==> config.mk <==
export PLATFORM = asap7
export DESIGN_NAME = conv_seq_ctrl_flat
export DESIGN_NICKNAME = d
export VERILOG_FILES = /design/src/rtl/conv_seq_ctrl_if.sv /design/src/rtl/conv_seq_ctrl.sv /design/src/flat_wrapper.sv
export SDC_FILE = /design/constraint.sdc
export NUM_CORES = 1
export LEC_CHECK = 0
export BUFFER_PORTS_ARGS = -buffer_cell BUFx2_ASAP7_75t_R
export CAP_MARGIN = 20
export CORE_ASPECT_RATIO = 0.8
export CORE_UTILIZATION = 55
export CORNER = BC
export DETAILED_ROUTE_END_ITERATION = 8
export PLACE_DENSITY = 0.85
export SETUP_SLACK_MARGIN = 40.0
export SYNTH_ARGS = -nofsm -noshare
export SYNTH_HDL_FRONTEND = slang
export SYNTH_SLANG_ARGS = --single-unit
==> constraint.sdc <==
# times in ps, capacitances in fF
create_clock -name clk -period 450 [get_ports clk]
set_input_delay 67.5 -clock clk [delete_from_list [all_inputs] [get_ports clk]]
set_output_delay 67.5 -clock clk [all_outputs]
set_load 0.5 [all_outputs]
==> src/rtl/conv_seq_ctrl_if.sv <==
// Handshake and ROM/bank bus between the conv sequencer and its surrounding
// datapath (weight/bias ROMs, window fetch, MAC, output buffer).
interface conv_seq_ctrl_if #(
  parameter int DATA_W = 32,
  parameter int KSIZE  = 5
);
  logic                            start;
  logic                            out_ready;
  logic [7:0]                      w_addr;
  logic [DATA_W-1:0]               w_rdata;
  logic [2:0]                      b_addr;
  logic [DATA_W-1:0]               b_rdata;
  logic [KSIZE*KSIZE*DATA_W-1:0]   weight_flat;
  logic [DATA_W-1:0]               bias_out;
  logic [2:0]                      filter_idx;
  logic [9:0]                      win_base;
  logic                            win_valid;
  logic                            adv;
  logic [12:0]                     out_addr;
  logic                            out_valid;
  logic                            busy;
  logic                            done;

  modport master (
    input  start, out_ready, w_rdata, b_rdata,
    output w_addr, b_addr, weight_flat, bias_out, filter_idx,
           win_base, win_valid, adv, out_addr, out_valid, busy, done
  );

  modport slave (
    output start, out_ready, w_rdata, b_rdata,
    input  w_addr, b_addr, weight_flat, bias_out, filter_idx,
           win_base, win_valid, adv, out_addr, out_valid, busy, done
  );
endinterface

==> src/rtl/conv_seq_ctrl.sv <==
// Layer sequencer for the 5x5 conv MAC: per filter, loads weights/bias from
// ROM, scans all output positions and delays the output address to the result.
module conv_seq_ctrl #(
  parameter int DATA_W     = 32,
  parameter int IMG_W      = 32,
  parameter int KSIZE      = 5,
  parameter int NUM_FILTER = 6,
  parameter int OUT_ROW    = 28,
  parameter int OUT_COL    = 28,
  parameter int LAT        = 2
) (
  input logic             clk,
  input logic             rst_n,
  conv_seq_ctrl_if.master bus
);
  localparam int KK    = KSIZE * KSIZE;
  localparam int PLANE = OUT_ROW * OUT_COL;
  localparam int DW    = (LAT > 1) ? $clog2(LAT) : 1;

  typedef enum logic [2:0] {IDLE, LOAD, SCAN, DRAIN, DONE} state_t;

  state_t            state, state_nxt;
  logic [2:0]        n;
  logic [4:0]        k, x, y;
  logic [DW-1:0]     dcnt;
  logic [DATA_W-1:0] wbank [KK];
  logic [DATA_W-1:0] bias_q;
  logic [LAT-1:0]    dv;
  logic [12:0]       da [LAT];

  logic        adv, issue;
  logic        last_y, last_pos, drain_end, last_filter;
  logic [12:0] issue_addr;

  assign last_y      = (y == 5'(OUT_COL - 1));
  assign last_pos    = last_y && (x == 5'(OUT_ROW - 1));
  assign drain_end   = (dcnt == DW'(LAT - 1));
  assign last_filter = (n == 3'(NUM_FILTER - 1));
  assign issue_addr  = 13'(n) * 13'(PLANE) + 13'(x) * 13'(OUT_COL) + 13'(y);

  always_comb begin
    adv = 1'b0;
    if (state == SCAN || state == DRAIN) adv = bus.out_ready;
  end
  assign issue = (state == SCAN) && adv;

  always_ff @(posedge clk) begin
    if (!rst_n) state <= IDLE;
    else        state <= state_nxt;
  end

  always_comb begin
    state_nxt = state;
    case (state)
      IDLE:    if (bus.start) state_nxt = LOAD;
      LOAD:    if (k == 5'(KK)) state_nxt = SCAN;
      SCAN:    if (adv && last_pos) state_nxt = DRAIN;
      DRAIN:   if (adv && drain_end) state_nxt = last_filter ? DONE : LOAD;
      DONE:    state_nxt = IDLE;
      default: state_nxt = IDLE;
    endcase
  end

  always_comb begin
    bus.adv         = adv;
    bus.busy        = (state != IDLE);
    bus.done        = (state == DONE);
    bus.win_valid   = issue;
    bus.win_base    = '0;
    bus.w_addr      = '0;
    bus.b_addr      = n;
    bus.filter_idx  = n;
    bus.bias_out    = bias_q;
    bus.out_valid   = dv[LAT-1];
    bus.out_addr    = da[LAT-1];
    bus.weight_flat = '0;
    if (state == SCAN) bus.win_base = 10'(x) * 10'(IMG_W) + 10'(y);
    if (state == LOAD && k < 5'(KK)) bus.w_addr = 8'(n) * 8'(KK) + 8'(k);
    for (int unsigned i = 0; i < KK; i++)
      bus.weight_flat[DATA_W*i +: DATA_W] = wbank[i];
  end

  // ROM data lags its address by one cycle, so step k captures weight k-1.
  always_ff @(posedge clk) begin
    if (!rst_n) begin
      n      <= '0;
      k      <= '0;
      x      <= '0;
      y      <= '0;
      dcnt   <= '0;
      bias_q <= '0;
      for (int unsigned i = 0; i < KK; i++) wbank[i] <= '0;
    end else begin
      case (state)
        IDLE: if (bus.start) begin
          n <= '0;
          k <= '0;
        end
        LOAD: begin
          if (k != 5'd0) wbank[k - 5'd1] <= bus.w_rdata;
          if (k == 5'd1) bias_q <= bus.b_rdata;
          if (k == 5'(KK)) begin
            k <= '0;
            x <= '0;
            y <= '0;
          end else begin
            k <= k + 5'd1;
          end
        end
        SCAN: begin
          dcnt <= '0;
          if (adv) begin
            if (last_y) begin
              y <= '0;
              x <= last_pos ? 5'd0 : x + 5'd1;
            end else begin
              y <= y + 5'd1;
            end
          end
        end
        DRAIN: if (adv) begin
          if (drain_end) begin
            dcnt <= '0;
            k    <= '0;
            if (!last_filter) n <= n + 3'd1;
          end else begin
            dcnt <= dcnt + 1'b1;
          end
        end
        default: ;
      endcase
    end
  end

  always_ff @(posedge clk) begin
    if (!rst_n) begin
      dv <= '0;
      for (int unsigned i = 0; i < LAT; i++) da[i] <= '0;
    end else if (adv) begin
      dv[0] <= issue;
      da[0] <= issue_addr;
      for (int unsigned i = 1; i < LAT; i++) begin
        dv[i] <= dv[i-1];
        da[i] <= da[i-1];
      end
    end
  end
endmodule

==> src/flat_wrapper.sv <==
// flat-port wrapper written by rule: the top's interface ports become plain ports
module conv_seq_ctrl_flat 
#(
  parameter int DATA_W     = 32,
  parameter int IMG_W      = 32,
  parameter int KSIZE      = 5,
  parameter int NUM_FILTER = 6,
  parameter int OUT_ROW    = 28,
  parameter int OUT_COL    = 28,
  parameter int LAT        = 2
)
  (clk, rst_n, bus_start, bus_out_ready, bus_w_rdata, bus_b_rdata, bus_w_addr, bus_b_addr, bus_weight_flat, bus_bias_out, bus_filter_idx, bus_win_base, bus_win_valid, bus_adv, bus_out_addr, bus_out_valid, bus_busy, bus_done);
  conv_seq_ctrl_if #(.DATA_W(DATA_W), .KSIZE(KSIZE)) bus_i ();
  input logic clk;
  input logic rst_n;
  input wire logic [$bits(bus_i.start)-1:0] bus_start;
  input wire logic [$bits(bus_i.out_ready)-1:0] bus_out_ready;
  input wire logic [$bits(bus_i.w_rdata)-1:0] bus_w_rdata;
  input wire logic [$bits(bus_i.b_rdata)-1:0] bus_b_rdata;
  output wire logic [$bits(bus_i.w_addr)-1:0] bus_w_addr;
  output wire logic [$bits(bus_i.b_addr)-1:0] bus_b_addr;
  output wire logic [$bits(bus_i.weight_flat)-1:0] bus_weight_flat;
  output wire logic [$bits(bus_i.bias_out)-1:0] bus_bias_out;
  output wire logic [$bits(bus_i.filter_idx)-1:0] bus_filter_idx;
  output wire logic [$bits(bus_i.win_base)-1:0] bus_win_base;
  output wire logic [$bits(bus_i.win_valid)-1:0] bus_win_valid;
  output wire logic [$bits(bus_i.adv)-1:0] bus_adv;
  output wire logic [$bits(bus_i.out_addr)-1:0] bus_out_addr;
  output wire logic [$bits(bus_i.out_valid)-1:0] bus_out_valid;
  output wire logic [$bits(bus_i.busy)-1:0] bus_busy;
  output wire logic [$bits(bus_i.done)-1:0] bus_done;
  assign bus_i.start = bus_start;
  assign bus_i.out_ready = bus_out_ready;
  assign bus_i.w_rdata = bus_w_rdata;
  assign bus_i.b_rdata = bus_b_rdata;
  assign bus_w_addr = bus_i.w_addr;
  assign bus_b_addr = bus_i.b_addr;
  assign bus_weight_flat = bus_i.weight_flat;
  assign bus_bias_out = bus_i.bias_out;
  assign bus_filter_idx = bus_i.filter_idx;
  assign bus_win_base = bus_i.win_base;
  assign bus_win_valid = bus_i.win_valid;
  assign bus_adv = bus_i.adv;
  assign bus_out_addr = bus_i.out_addr;
  assign bus_out_valid = bus_i.out_valid;
  assign bus_busy = bus_i.busy;
  assign bus_done = bus_i.done;
  conv_seq_ctrl #(.DATA_W(DATA_W), .IMG_W(IMG_W), .KSIZE(KSIZE), .NUM_FILTER(NUM_FILTER), .OUT_ROW(OUT_ROW), .OUT_COL(OUT_COL), .LAT(LAT)) u_core (.clk(clk), .rst_n(rst_n), .bus(bus_i));
endmodule
==> impl_metrics.tcl, run 1 <==
set metrics [dict create \
    worst-setup-path-type "reg2out" \
    io_pins 942 \
    chipHeight_um 29.3 \
    violations "max-slew violations" \
    drtAntennaViolNets 0 \
    clock.fmax_ghz 2.49 \
    crit_top_cell "FAx1" \
    rsz0062_at_grt "yes" \
    clkTransAtPathRegs_ps 18 \
    period_minus_slack_ps 402 \
    cts_num_sinks 882 \
    cts_tree "done" \
    drc 0 \
    fillers 4487 \
    fin_setup_tns_ps 0 \
    fin_crit_sh_pct 89.4 \
    critical_path_arrival_ps 335 \
    core-area_um2 919 \
    maxCapViolCount 0 \
    die_area_um2 1060 \
    routed_wl_mm 15.8 \
    first_iter_violations 1436 \
    ctsHoldBuffers 0 \
    diodes 0 \
    synth_area_um2 511 \
    cts_buffers 42 \
    grt_pass1_wl_mm 22.2 \
    grt_pass1_vias 34500 \
    stdcell_area_um2 584 \
    yosysWarnings 1 \
    endpoint_kind "output pin" \
    cts_buffer_depth 3 \
    grt_usage_pct 17.0 \
    cp_num_buf_inv 2 \
    cts-root-buf "BUFx8" \
    die_w_um 36.1 \
    final_common_cell "BUFx2" \
    r2r_cells 11 \
    final_cell_mix "941 x BUFx2, 879 x INVx1, 878 x DFFHQNx1" \
    path_depth 10 \
    endpoint "bus_w_addr[7]" \
    maxSlewHeadroom_pct -10.4 \
    slowest_delay_ps 48 \
    rr_startpoint "u_core.x[3]" \
    ys_async_sr_fraction_pct 0 \
    status "complete, but fails checks" \
    setup_violations 0 \
    post_drt_via_cell_ratio 8.15 \
    leakage_nw 422 \
    crit_start "u_core.bus.b_addr[1]" \
    nets 4926 \
    overflow 0 \
    num_vias 41800 \
    path_cells "XNOR2x2 > OR3x1 > FAx1 > FAx1 > INVx1 > FAx1 > FAx1 > AO22x1 > AND2x2 > BUFx2" \
    syn_to_final_growth_pct 14.2 \
    reg2reg_slack_ps 64 \
    port_buffers 941 \
    rows 100 \
    syn_area_per_cell_um2 0.122 \
    grt_max_degree 167 \
    cp_top_family "adder cells" \
    dpl.hpwl_mm 10.9 \
    wl_per_cell_um 3.08 \
    crit_fanout 4 \
    timing.rr.end "u_core.da[0][9]" \
    ir_drop_mv 4.53 \
    routabilityCongestion 0.607 \
    worst_slew_pin_slew_ps 353 \
    clock_latency_ps 77 \
    drive_gt1_share_pct 25.7 \
    maxSlewViolCount 148 \
    synth_seq_cells 882 \
    hold_class "in2reg" \
    synth_flop_cell "DFFHQNx1" \
    fin_worst_skew_ps 9.17 \
    crit_required_ps 383 \
    ys_seq_area_share_pct 50.3 \
    yosysUniqueCellTypes 42 \
    finish.utilization_pct 63.6 \
    htreeDepth 2 \
    powerDensity_nw_per_um2 9170 \
    hold_viol 0 \
    placed_area_um2 564 \
    initial_core_util_pct 55.7 \
    start_kind "flip-flop" \
    cpMaxStageDelayCell "DFFHQNx2" \
    syn-num-nets 4264 \
    netlist_instances 4188 \
    dr.pass1.iters 5 \
]
==> power by group <==
group	switching (W)	internal (W)	leakage (nW)	total, W
sequential	0.0000119	0.00297	146	0.00298
combinational	0.000167	0.0000663	259	0.000233
clock	0.00107	0.00107	17.7	0.00214
==> logic make-up (layout without fill, tap and decap cells) <==
| kind of cell | Yosys count | in the layout | share of synthesized area, % |
|---|---|---|---|
| adder cells (fa/ha/maj) | 12 | 12 | 0.422 |
| buffers and inverters | 1255 | 1949 | 13.0 |
| AO/OA/AOI/OAI | 932 | 932 | 16.7 |
| XOR/XNOR | 31 | 31 | 0.984 |
| AND/OR/NAND/NOR | 1076 | 1076 | 18.6 |
| flip-flops | 882 | 882 | 50.3 |
==> cell usage after synthesis (19+ instances only) <==
cell	count	area [um^2]
NAND2x1	98	8.57
INVx1	880	38.5
BUFx3	24	2.10
NOR2x1	31	2.71
OA21x2	19	1.94
AND3x1	835	73.0
DFFHQNx1	882	257
AND2x2	55	4.81
OR3x1	25	2.19
AO21x1	816	71.4
XNOR2x2	20	3.21
OA211x2	62	7.23
BUFx2	341	24.9
==> registers in the layout, summed over array words and instances (netlist names) <==
register and flops:
u_core.dv 2, u_core.bus.bias_out 32, u_core.dcnt 1, u_core.x 5
u_core.wbank 800, u_core.k 5, u_core.y 5, u_core.bus.b_addr 3
u_core.state 3, u_core.da 26
==> worst min path at each step <==
stage	slack, ps	end	cells past startpoint	start
after floorplan	36	u_core.da[0][3]	1	u_core.da[0][3]
after global placement	37	u_core.da[0][7]	1	u_core.da[0][7]
after detailed placement	37	u_core.da[0][7]	1	u_core.da[0][7]
after CTS	0.8	u_core.bus.bias_out[0]	2	bus_b_rdata[0]
after global routing	1	u_core.bus.bias_out[0]	2	bus_b_rdata[0]
final	8	u_core.bus.bias_out[0]	2	bus_b_rdata[0]
==> what timing repair did <==
action                                  CTS  global route
endpoints found under the setup margin    8             4
pin swaps                                 2             2
setup buffers                             4             3
endpoints found under the hold margin     0             0
gates resized for setup                   6             2
==> cell type report <==
cell class | instances | area, um^2 | area share [%]
timing repair buffer | 988 | 73.5 | 12.6
inverter | 885 | 38.8 | 6.65
tap | 251 | 7.32 | 1.25
sequential | 882 | 257 | 44.1
clock buffer | 65 | 16.8 | 2.88
clock inverter | 11 | 2.38 | 0.407
multi-input combinational | 2051 | 188 | 32.2
==> per-layer routing <==
metal,GRT usage (%),wire length (um),up-vias
M2,37.0,4550,21500
M7,0,1,-
M4,7.06,2960,882
M1,-,-,14600
M3,34.8,7490,4845
M6,0.0867,15,6
M5,4.53,801,10
==> metrics by stage <==
stage / std cells / worst slack (ps) / total power, W / hold slack (ps)
final: 5133 / 47.9 / 0.00535 / 8.03
after global routing: 5133 / 32.0 / 0.00541 / 1.32
after CTS: 5129 / 37.1 / 0.00534 / 0.847
after detailed placement: 5049 / 23.9 / 0.00331 / 36.8
after global placement: 5049 / 31.7 / 0.00331 / 37.3
after floorplan: 4188 / 93.6 / 0.00326 / 35.8
Power figures use the tool's default switching activity.
==> inputs of run 2 (changes only) <==
--- a/config.mk
+++ b/config.mk
@@ -7,10 +7,10 @@
 export LEC_CHECK = 0
 export BUFFER_PORTS_ARGS = -buffer_cell BUFx2_ASAP7_75t_R
 export CAP_MARGIN = 20
-export CORE_ASPECT_RATIO = 0.8
-export CORE_UTILIZATION = 55
+export CORE_AREA = 1 1 31.5 31.7
 export CORNER = BC
 export DETAILED_ROUTE_END_ITERATION = 8
+export DIE_AREA = 0 0 32.5 32.7
 export PLACE_DENSITY = 0.85
 export SETUP_SLACK_MARGIN = 40.0
 export SYNTH_ARGS = -nofsm -noshare
==> constraint.sdc (replaced) <==
# times in ps, capacitances in fF
create_clock -name clk -period 500 [get_ports clk]
set_input_delay 75 -clock clk [delete_from_list [all_inputs] [get_ports clk]]
set_output_delay 75 -clock clk [all_outputs]
set_load 0.5 [all_outputs]
==> run 2 against run 1 <==
  * The run still ends with max-slew violations unresolved
  * Non-clock buffer count down 21
  * Largest power group unchanged
  * Die area rose by 0.61%
  * Largest cell class unchanged
  * Register-to-register slack improved by 34 ps
  * Routed wire length up 1.4%
  * Sequential power fell by 10%
==> impl_metrics.tcl, run 2 (synthesis gave the netlist of run 1 again) <==
set metrics [dict create \
    status "complete, but fails checks" \
    violations "max-slew violations" \
    cts_buffer_depth 3 \
    endpoint "bus_w_addr[7]" \
    largest_register_ffs 800 \
    num_vias 41400 \
    htreeDepth 2 \
    cts_num_sinks 882 \
    syn_to_final_growth_pct 14.1 \
    fillers 4519 \
    ir_drop_mv 4.27 \
    cts_buffers 43 \
    powerDensity_nw_per_um2 8420 \
    fin_worst_skew_ps 9.52 \
    hold_viol 0 \
    nets 4906 \
    drtAntennaViolNets 0 \
    port_buffers 941 \
    core-area_um2 929 \
    grt_usage_pct 17.3 \
    start_kind "flip-flop" \
    final_common_cell "BUFx2" \
    timing.rr.end "u_core.da[0][9]" \
    clock_latency_ps 76 \
    dpl.hpwl_mm 11.0 \
    reg2reg_slack_ps 98 \
    clkTransAtPathRegs_ps 18 \
    die_area_um2 1060 \
    cts-root-buf "BUFx8" \
    fin_setup_tns_ps 0 \
    routed_wl_mm 16.0 \
    crit_fanout 12 \
    drc 0 \
    grt_max_degree 147 \
    hold_class "in2reg" \
    setup_violations 0 \
    leakage_nw 420 \
    grt_pass1_wl_mm 22.7 \
    crit_start "u_core.bus.b_addr[0]" \
    ctsHoldBuffers 0 \
    io_pins 942 \
    fin_crit_sh_pct 88.5 \
    layout_setup_ws_ps 57.6 \
    diodes 0 \
    maxSlewHeadroom_pct -30.7 \
    drive_gt1_share_pct 25.3 \
    worst-setup-path-type "reg2out" \
    initial_core_util_pct 55.0 \
    routabilityCongestion 0.620 \
    chipHeight_um 32.7 \
    cts_tree "done" \
    worst_slew_pin_slew_ps 418 \
    critical_path_arrival_ps 367 \
    first_iter_violations 1339 \
    grt_pass1_vias 35800 \
    r2r_cells 11 \
    rr_startpoint "u_core.x[3]" \
    rows 113 \
    endpoint_kind "output pin" \
    pre_cts_slack_ps 62.9 \
    dr.pass1.iters 7 \
    period_minus_slack_ps 442 \
    clock.fmax_ghz 2.26 \
    wl_per_cell_um 3.12 \
    overflow 0 \
    maxSlewViolCount 118 \
    maxCapViolCount 0 \
    final_cell_mix "945 x BUFx2, 880 x INVx1, 880 x DFFHQNx1" \
    die_w_um 32.5 \
    largest-register "u_core.wbank" \
    crit_required_ps 425 \
    rsz0062_at_grt "no" \
    post_drt_via_cell_ratio 8.05 \
]
-- run 2: changes by cell type in the layout (fill, tap and decap cells not counted), sizes merged --
| cell | previous run | this run |
|---|---|---|
| CKINVDC | 5 | 3 |
| BUF | 1053 | 1036 |
-- run 2: how the worst min path moves through the flow --
stage	slack, ps	cells after the start	start	to
final	12	2	bus_b_rdata[7]	u_core.bus.bias_out[7]
after global routing	8	2	bus_b_rdata[4]	u_core.bus.bias_out[4]
after CTS	4	2	bus_b_rdata[9]	u_core.bus.bias_out[9]
after detailed placement	37	1	u_core.da[0][6]	u_core.da[0][6]
after global placement	37	1	u_core.da[0][6]	u_core.da[0][6]
after floorplan	36	1	u_core.da[0][3]	u_core.da[0][3]
-- run 2: layout make-up --
class | instances | area (um^2) | area share [%]
clock buffers | 69 | 18.4 | 3.16
flip-flops and latches | 882 | 257 | 44.1
clock inverters | 9 | 1.62 | 0.277
multi-input cells | 2051 | 188 | 32.2
repair buffers | 967 | 71.3 | 12.2
well taps | 283 | 8.25 | 1.41
inverters | 885 | 38.8 | 6.65
-- run 2: critical path, cell delays in order, from the launching register on --
cell and delay, ps:
DFFHQNx2 65, INVx1 33, NAND2x1 20, NAND2x1 25
XNOR2x2 32, FAx1 22, FAx1 33, AO22x1 29
AND2x2 14, BUFx2 14
-- run 2: power by group --
| part | switching [W] | leakage [nW] | internal, W |
|---|---|---|---|
| logic | 0.000148 | 255 | 0.0000602 |
| clock network | 0.000963 | 19.0 | 0.00105 |
| registers | 0.0000138 | 146 | 0.00267 |
-- run 2: layer usage --
layer / track usage (%) / up-vias / wire, um
M5: 4.95 / 22 / 806
M1: - / 14500 / -
M2: 38.4 / 21600 / 4730
M4: 9.21 / 701 / 3340
M7: 0.0522 / - / 6
M3: 32.3 / 4594 / 7090
M6: 0.483 / 2 / 70
-- run 2: timing repair --
| action | 4_1_cts | 5_1_grt |
|---|---|---|
| endpoints found under the setup margin | 0 | 4 |
| resized for setup | 0 | 2 |
| setup buffers | 0 | 3 |
-- run 2: stage by stage --
stage / std cells / utilization [%] / area, um^2 / hold WS [ps] / power, W
global route: 5146 / 62.8 / 583 / 7.98 / 0.00497
floorplan: 4188 / - / 511 / 35.8 / 0.00294
finish: 5146 / 62.8 / 583 / 11.8 / 0.00491
global placement: 5065 / 60.6 / 563 / 36.6 / 0.00298
detailed placement: 5065 / 60.6 / 563 / 36.9 / 0.00298
CTS: 5143 / 62.7 / 583 / 4.32 / 0.00489
==> inputs of run 3 (changes only) <==
--- a/config.mk
+++ b/config.mk
@@ -5,7 +5,7 @@
 export SDC_FILE = /design/constraint.sdc
 export NUM_CORES = 1
 export LEC_CHECK = 0
-export BUFFER_PORTS_ARGS = -buffer_cell BUFx2_ASAP7_75t_R
+export BUFFER_PORTS_ARGS = -buffer_cell BUFx4_ASAP7_75t_R
 export CAP_MARGIN = 20
 export CORE_AREA = 1 1 31.5 31.7
 export CORNER = BC
==> run 3 against run 2 <==
  * The run still ends with max-slew violations unresolved
  * Sequential power barely moved
  * Routed wire length rose by 2.0%
  * Register-to-register slack got worse by 40 ps
  * Flip-flop and latch count did not move
  * First-iteration DRC count fell by 1.1%
  * Power rose by 0.53%
  * Clock power barely moved
  * Clock skew fell by 0.081 ps
  * Worst hold slack improved by 5.6 ps
  * Critical path type unchanged
  * Critical endpoint unchanged
  * Largest power group unchanged
  * Highest routed layer is now M6
==> impl_metrics.tcl, run 3 (synthesis gave the netlist of run 1 again) <==
set metrics [dict create \
    start_kind "flip-flop" \
    rsz0062_at_grt "no" \
    maxSlewViolCount 102 \
    stdcell_area_um2 612 \
    hold_class "in2reg" \
    cts_buffers 44 \
    clkTransAtPathRegs_ps 17 \
    post_drt_via_cell_ratio 8.00 \
    routed_wl_mm 16.4 \
    rows 113 \
    dr.pass1.iters 6 \
    crit_fanout 13 \
    drive_gt1_share_pct 25.5 \
    nets 4915 \
    dpl.hpwl_mm 11.1 \
    overflow 0 \
    period_minus_slack_ps 443 \
    cpMaxStageDelayCell "DFFHQNx2" \
    fin_worst_skew_ps 9.44 \
    drtAntennaViolNets 0 \
    status "complete, but fails checks" \
    syn_to_final_growth_pct 19.6 \
    critical_path_arrival_ps 368 \
    grt_pass1_vias 35400 \
    setup_violations 0 \
    cts_buffer_depth 3 \
    drc 0 \
    powerDensity_nw_per_um2 8070 \
    fin_crit_sh_pct 88.6 \
    violations "max-slew violations" \
    worst-setup-path-type "reg2out" \
    fin_setup_tns_ps 0 \
    largest-register "u_core.wbank" \
    m3WireLength_mm 7.06 \
    hold_viol 0 \
    crit_required_ps 425 \
    maxSlewHeadroom_pct -5.68 \
    routabilityCongestion 0.615 \
    final_common_cell "BUFx4" \
    grt_max_degree 155 \
    final_cell_mix "940 x BUFx4, 880 x INVx1, 880 x DFFHQNx1" \
    path_cells "XNOR2x2 > OR3x1 > FAx1 > FAx1 > INVx1 > FAx1 > FAx1 > AO22x1 > AND2x2 > BUFx4" \
    grt_usage_pct 17.6 \
    m2_length_mm 5.05 \
    initial_core_util_pct 55.0 \
    io_pins 942 \
    cts_tree "done" \
    chipHeight_um 32.7 \
    crit_top_cell "FAx1" \
    grt_pass1_wl_mm 23.0 \
    cts_num_sinks 882 \
    endpoint_kind "output pin" \
    die_area_um2 1060 \
    route.m4.wl_mm 3.34 \
    largest_register_ffs 800 \
    maxCapViolCount 0 \
    diodes 0 \
    die_w_um 32.5 \
    cts-root-buf "BUFx8" \
    wl_per_cell_um 3.17 \
    ir_drop_mv 4.13 \
    core-area_um2 929 \
    clock.fmax_ghz 2.26 \
    slowest_delay_ps 63 \
    htreeDepth 2 \
    first_iter_violations 1324 \
    port_buffers 941 \
    leakage_nw 457 \
    num_vias 41300 \
    clock_latency_ps 80 \
    placed_area_um2 591 \
    worst_slew_pin_slew_ps 338 \
    ctsHoldBuffers 0 \
]
==> run 3: cell types whose count changed in the layout (fill, tap and decap cells not counted), sizes merged <==
cell,change
BUF,+9
CKINVDC,+1
INV,+1
==> run 3: what timing repair did <==
action                     4_1_cts  5_1_grt
setup buffers                    0        4
setup endpoints to repair        3        2
cloned                           0        0
pin swaps                        0        0
gates resized for setup          2        0
==> run 3: worst paths after layout <==
path | depth (start not counted) | slack, ps | from | end
worst max-delay path | 10 | 57 | u_core.bus.b_addr[1] | bus_w_addr[7]
worst min-delay path | 2 | 17 | bus_b_rdata[31] | u_core.bus.bias_out[31]
worst max register to register | 10 | 58 | u_core.x[1] | u_core.da[0][9]
worst min register to register | 1 | 38 | u_core.da[0][3] | u_core.da[0][3]
==> run 3: layout make-up <==
class                      count  area (um^2)
clock buffer                  70         18.2
clock inverter                11         2.17
fill                        4363          317
inverter                     885         38.8
multi-input combinational   2051          188
sequential                   882          257
tap                          283         8.25
timing repair buffer         975         99.4
==> run 3: per-stage QoR <==
| step | worst slack (ps) | total power (W) | util (%) | hold WS [ps] | cells |
|---|---|---|---|---|---|
| 6_report | 57.0 | 0.00494 | 65.8 | 17.4 | 5157 |
| 3_5_place_dp | 63.1 | 0.00300 | 63.6 | 37.4 | 5072 |
| 3_3_place_gp | 72.8 | 0.00300 | 63.6 | 37.4 | 5072 |
| 5_1_grt | 43.1 | 0.00499 | 65.8 | 14.5 | 5157 |
| 4_1_cts | 47.8 | 0.00492 | 65.8 | 14.9 | 5153 |
| 2_1_floorplan | 144 | 0.00294 | - | 35.8 | 4188 |
==> run 3: critical path: cells and delay by family (launching register included) <==
family / cells / cell delay (ps)
adder cells (fa/ha/maj): 4 / 97
flip-flops: 1 / 63
AND/OR/NAND/NOR: 2 / 42
XOR/XNOR: 1 / 34
buffers and inverters: 2 / 30
AO/OA/AOI/OAI: 1 / 22
==> run 3: report_power, final <==
| part | internal, W | switching (W) | leakage, nW |
|---|---|---|---|
| Sequential | 0.00267 | 0.0000121 | 146 |
| Clock | 0.00105 | 0.000980 | 19.1 |
| Combinational | 0.0000749 | 0.000150 | 292 |
==> run 3: per-layer routing <==
layer  track usage [%]  part of all wire (%)  vias to the layer above
M7                   0                     0                        -
M1                   -                     -                    14600
M3                32.2                    43                     4435
M4                10.1                    20                      654
M2                39.5                    31                    21600
M6                   0                  0.13                        0
M5                5.58                   5.5                       22
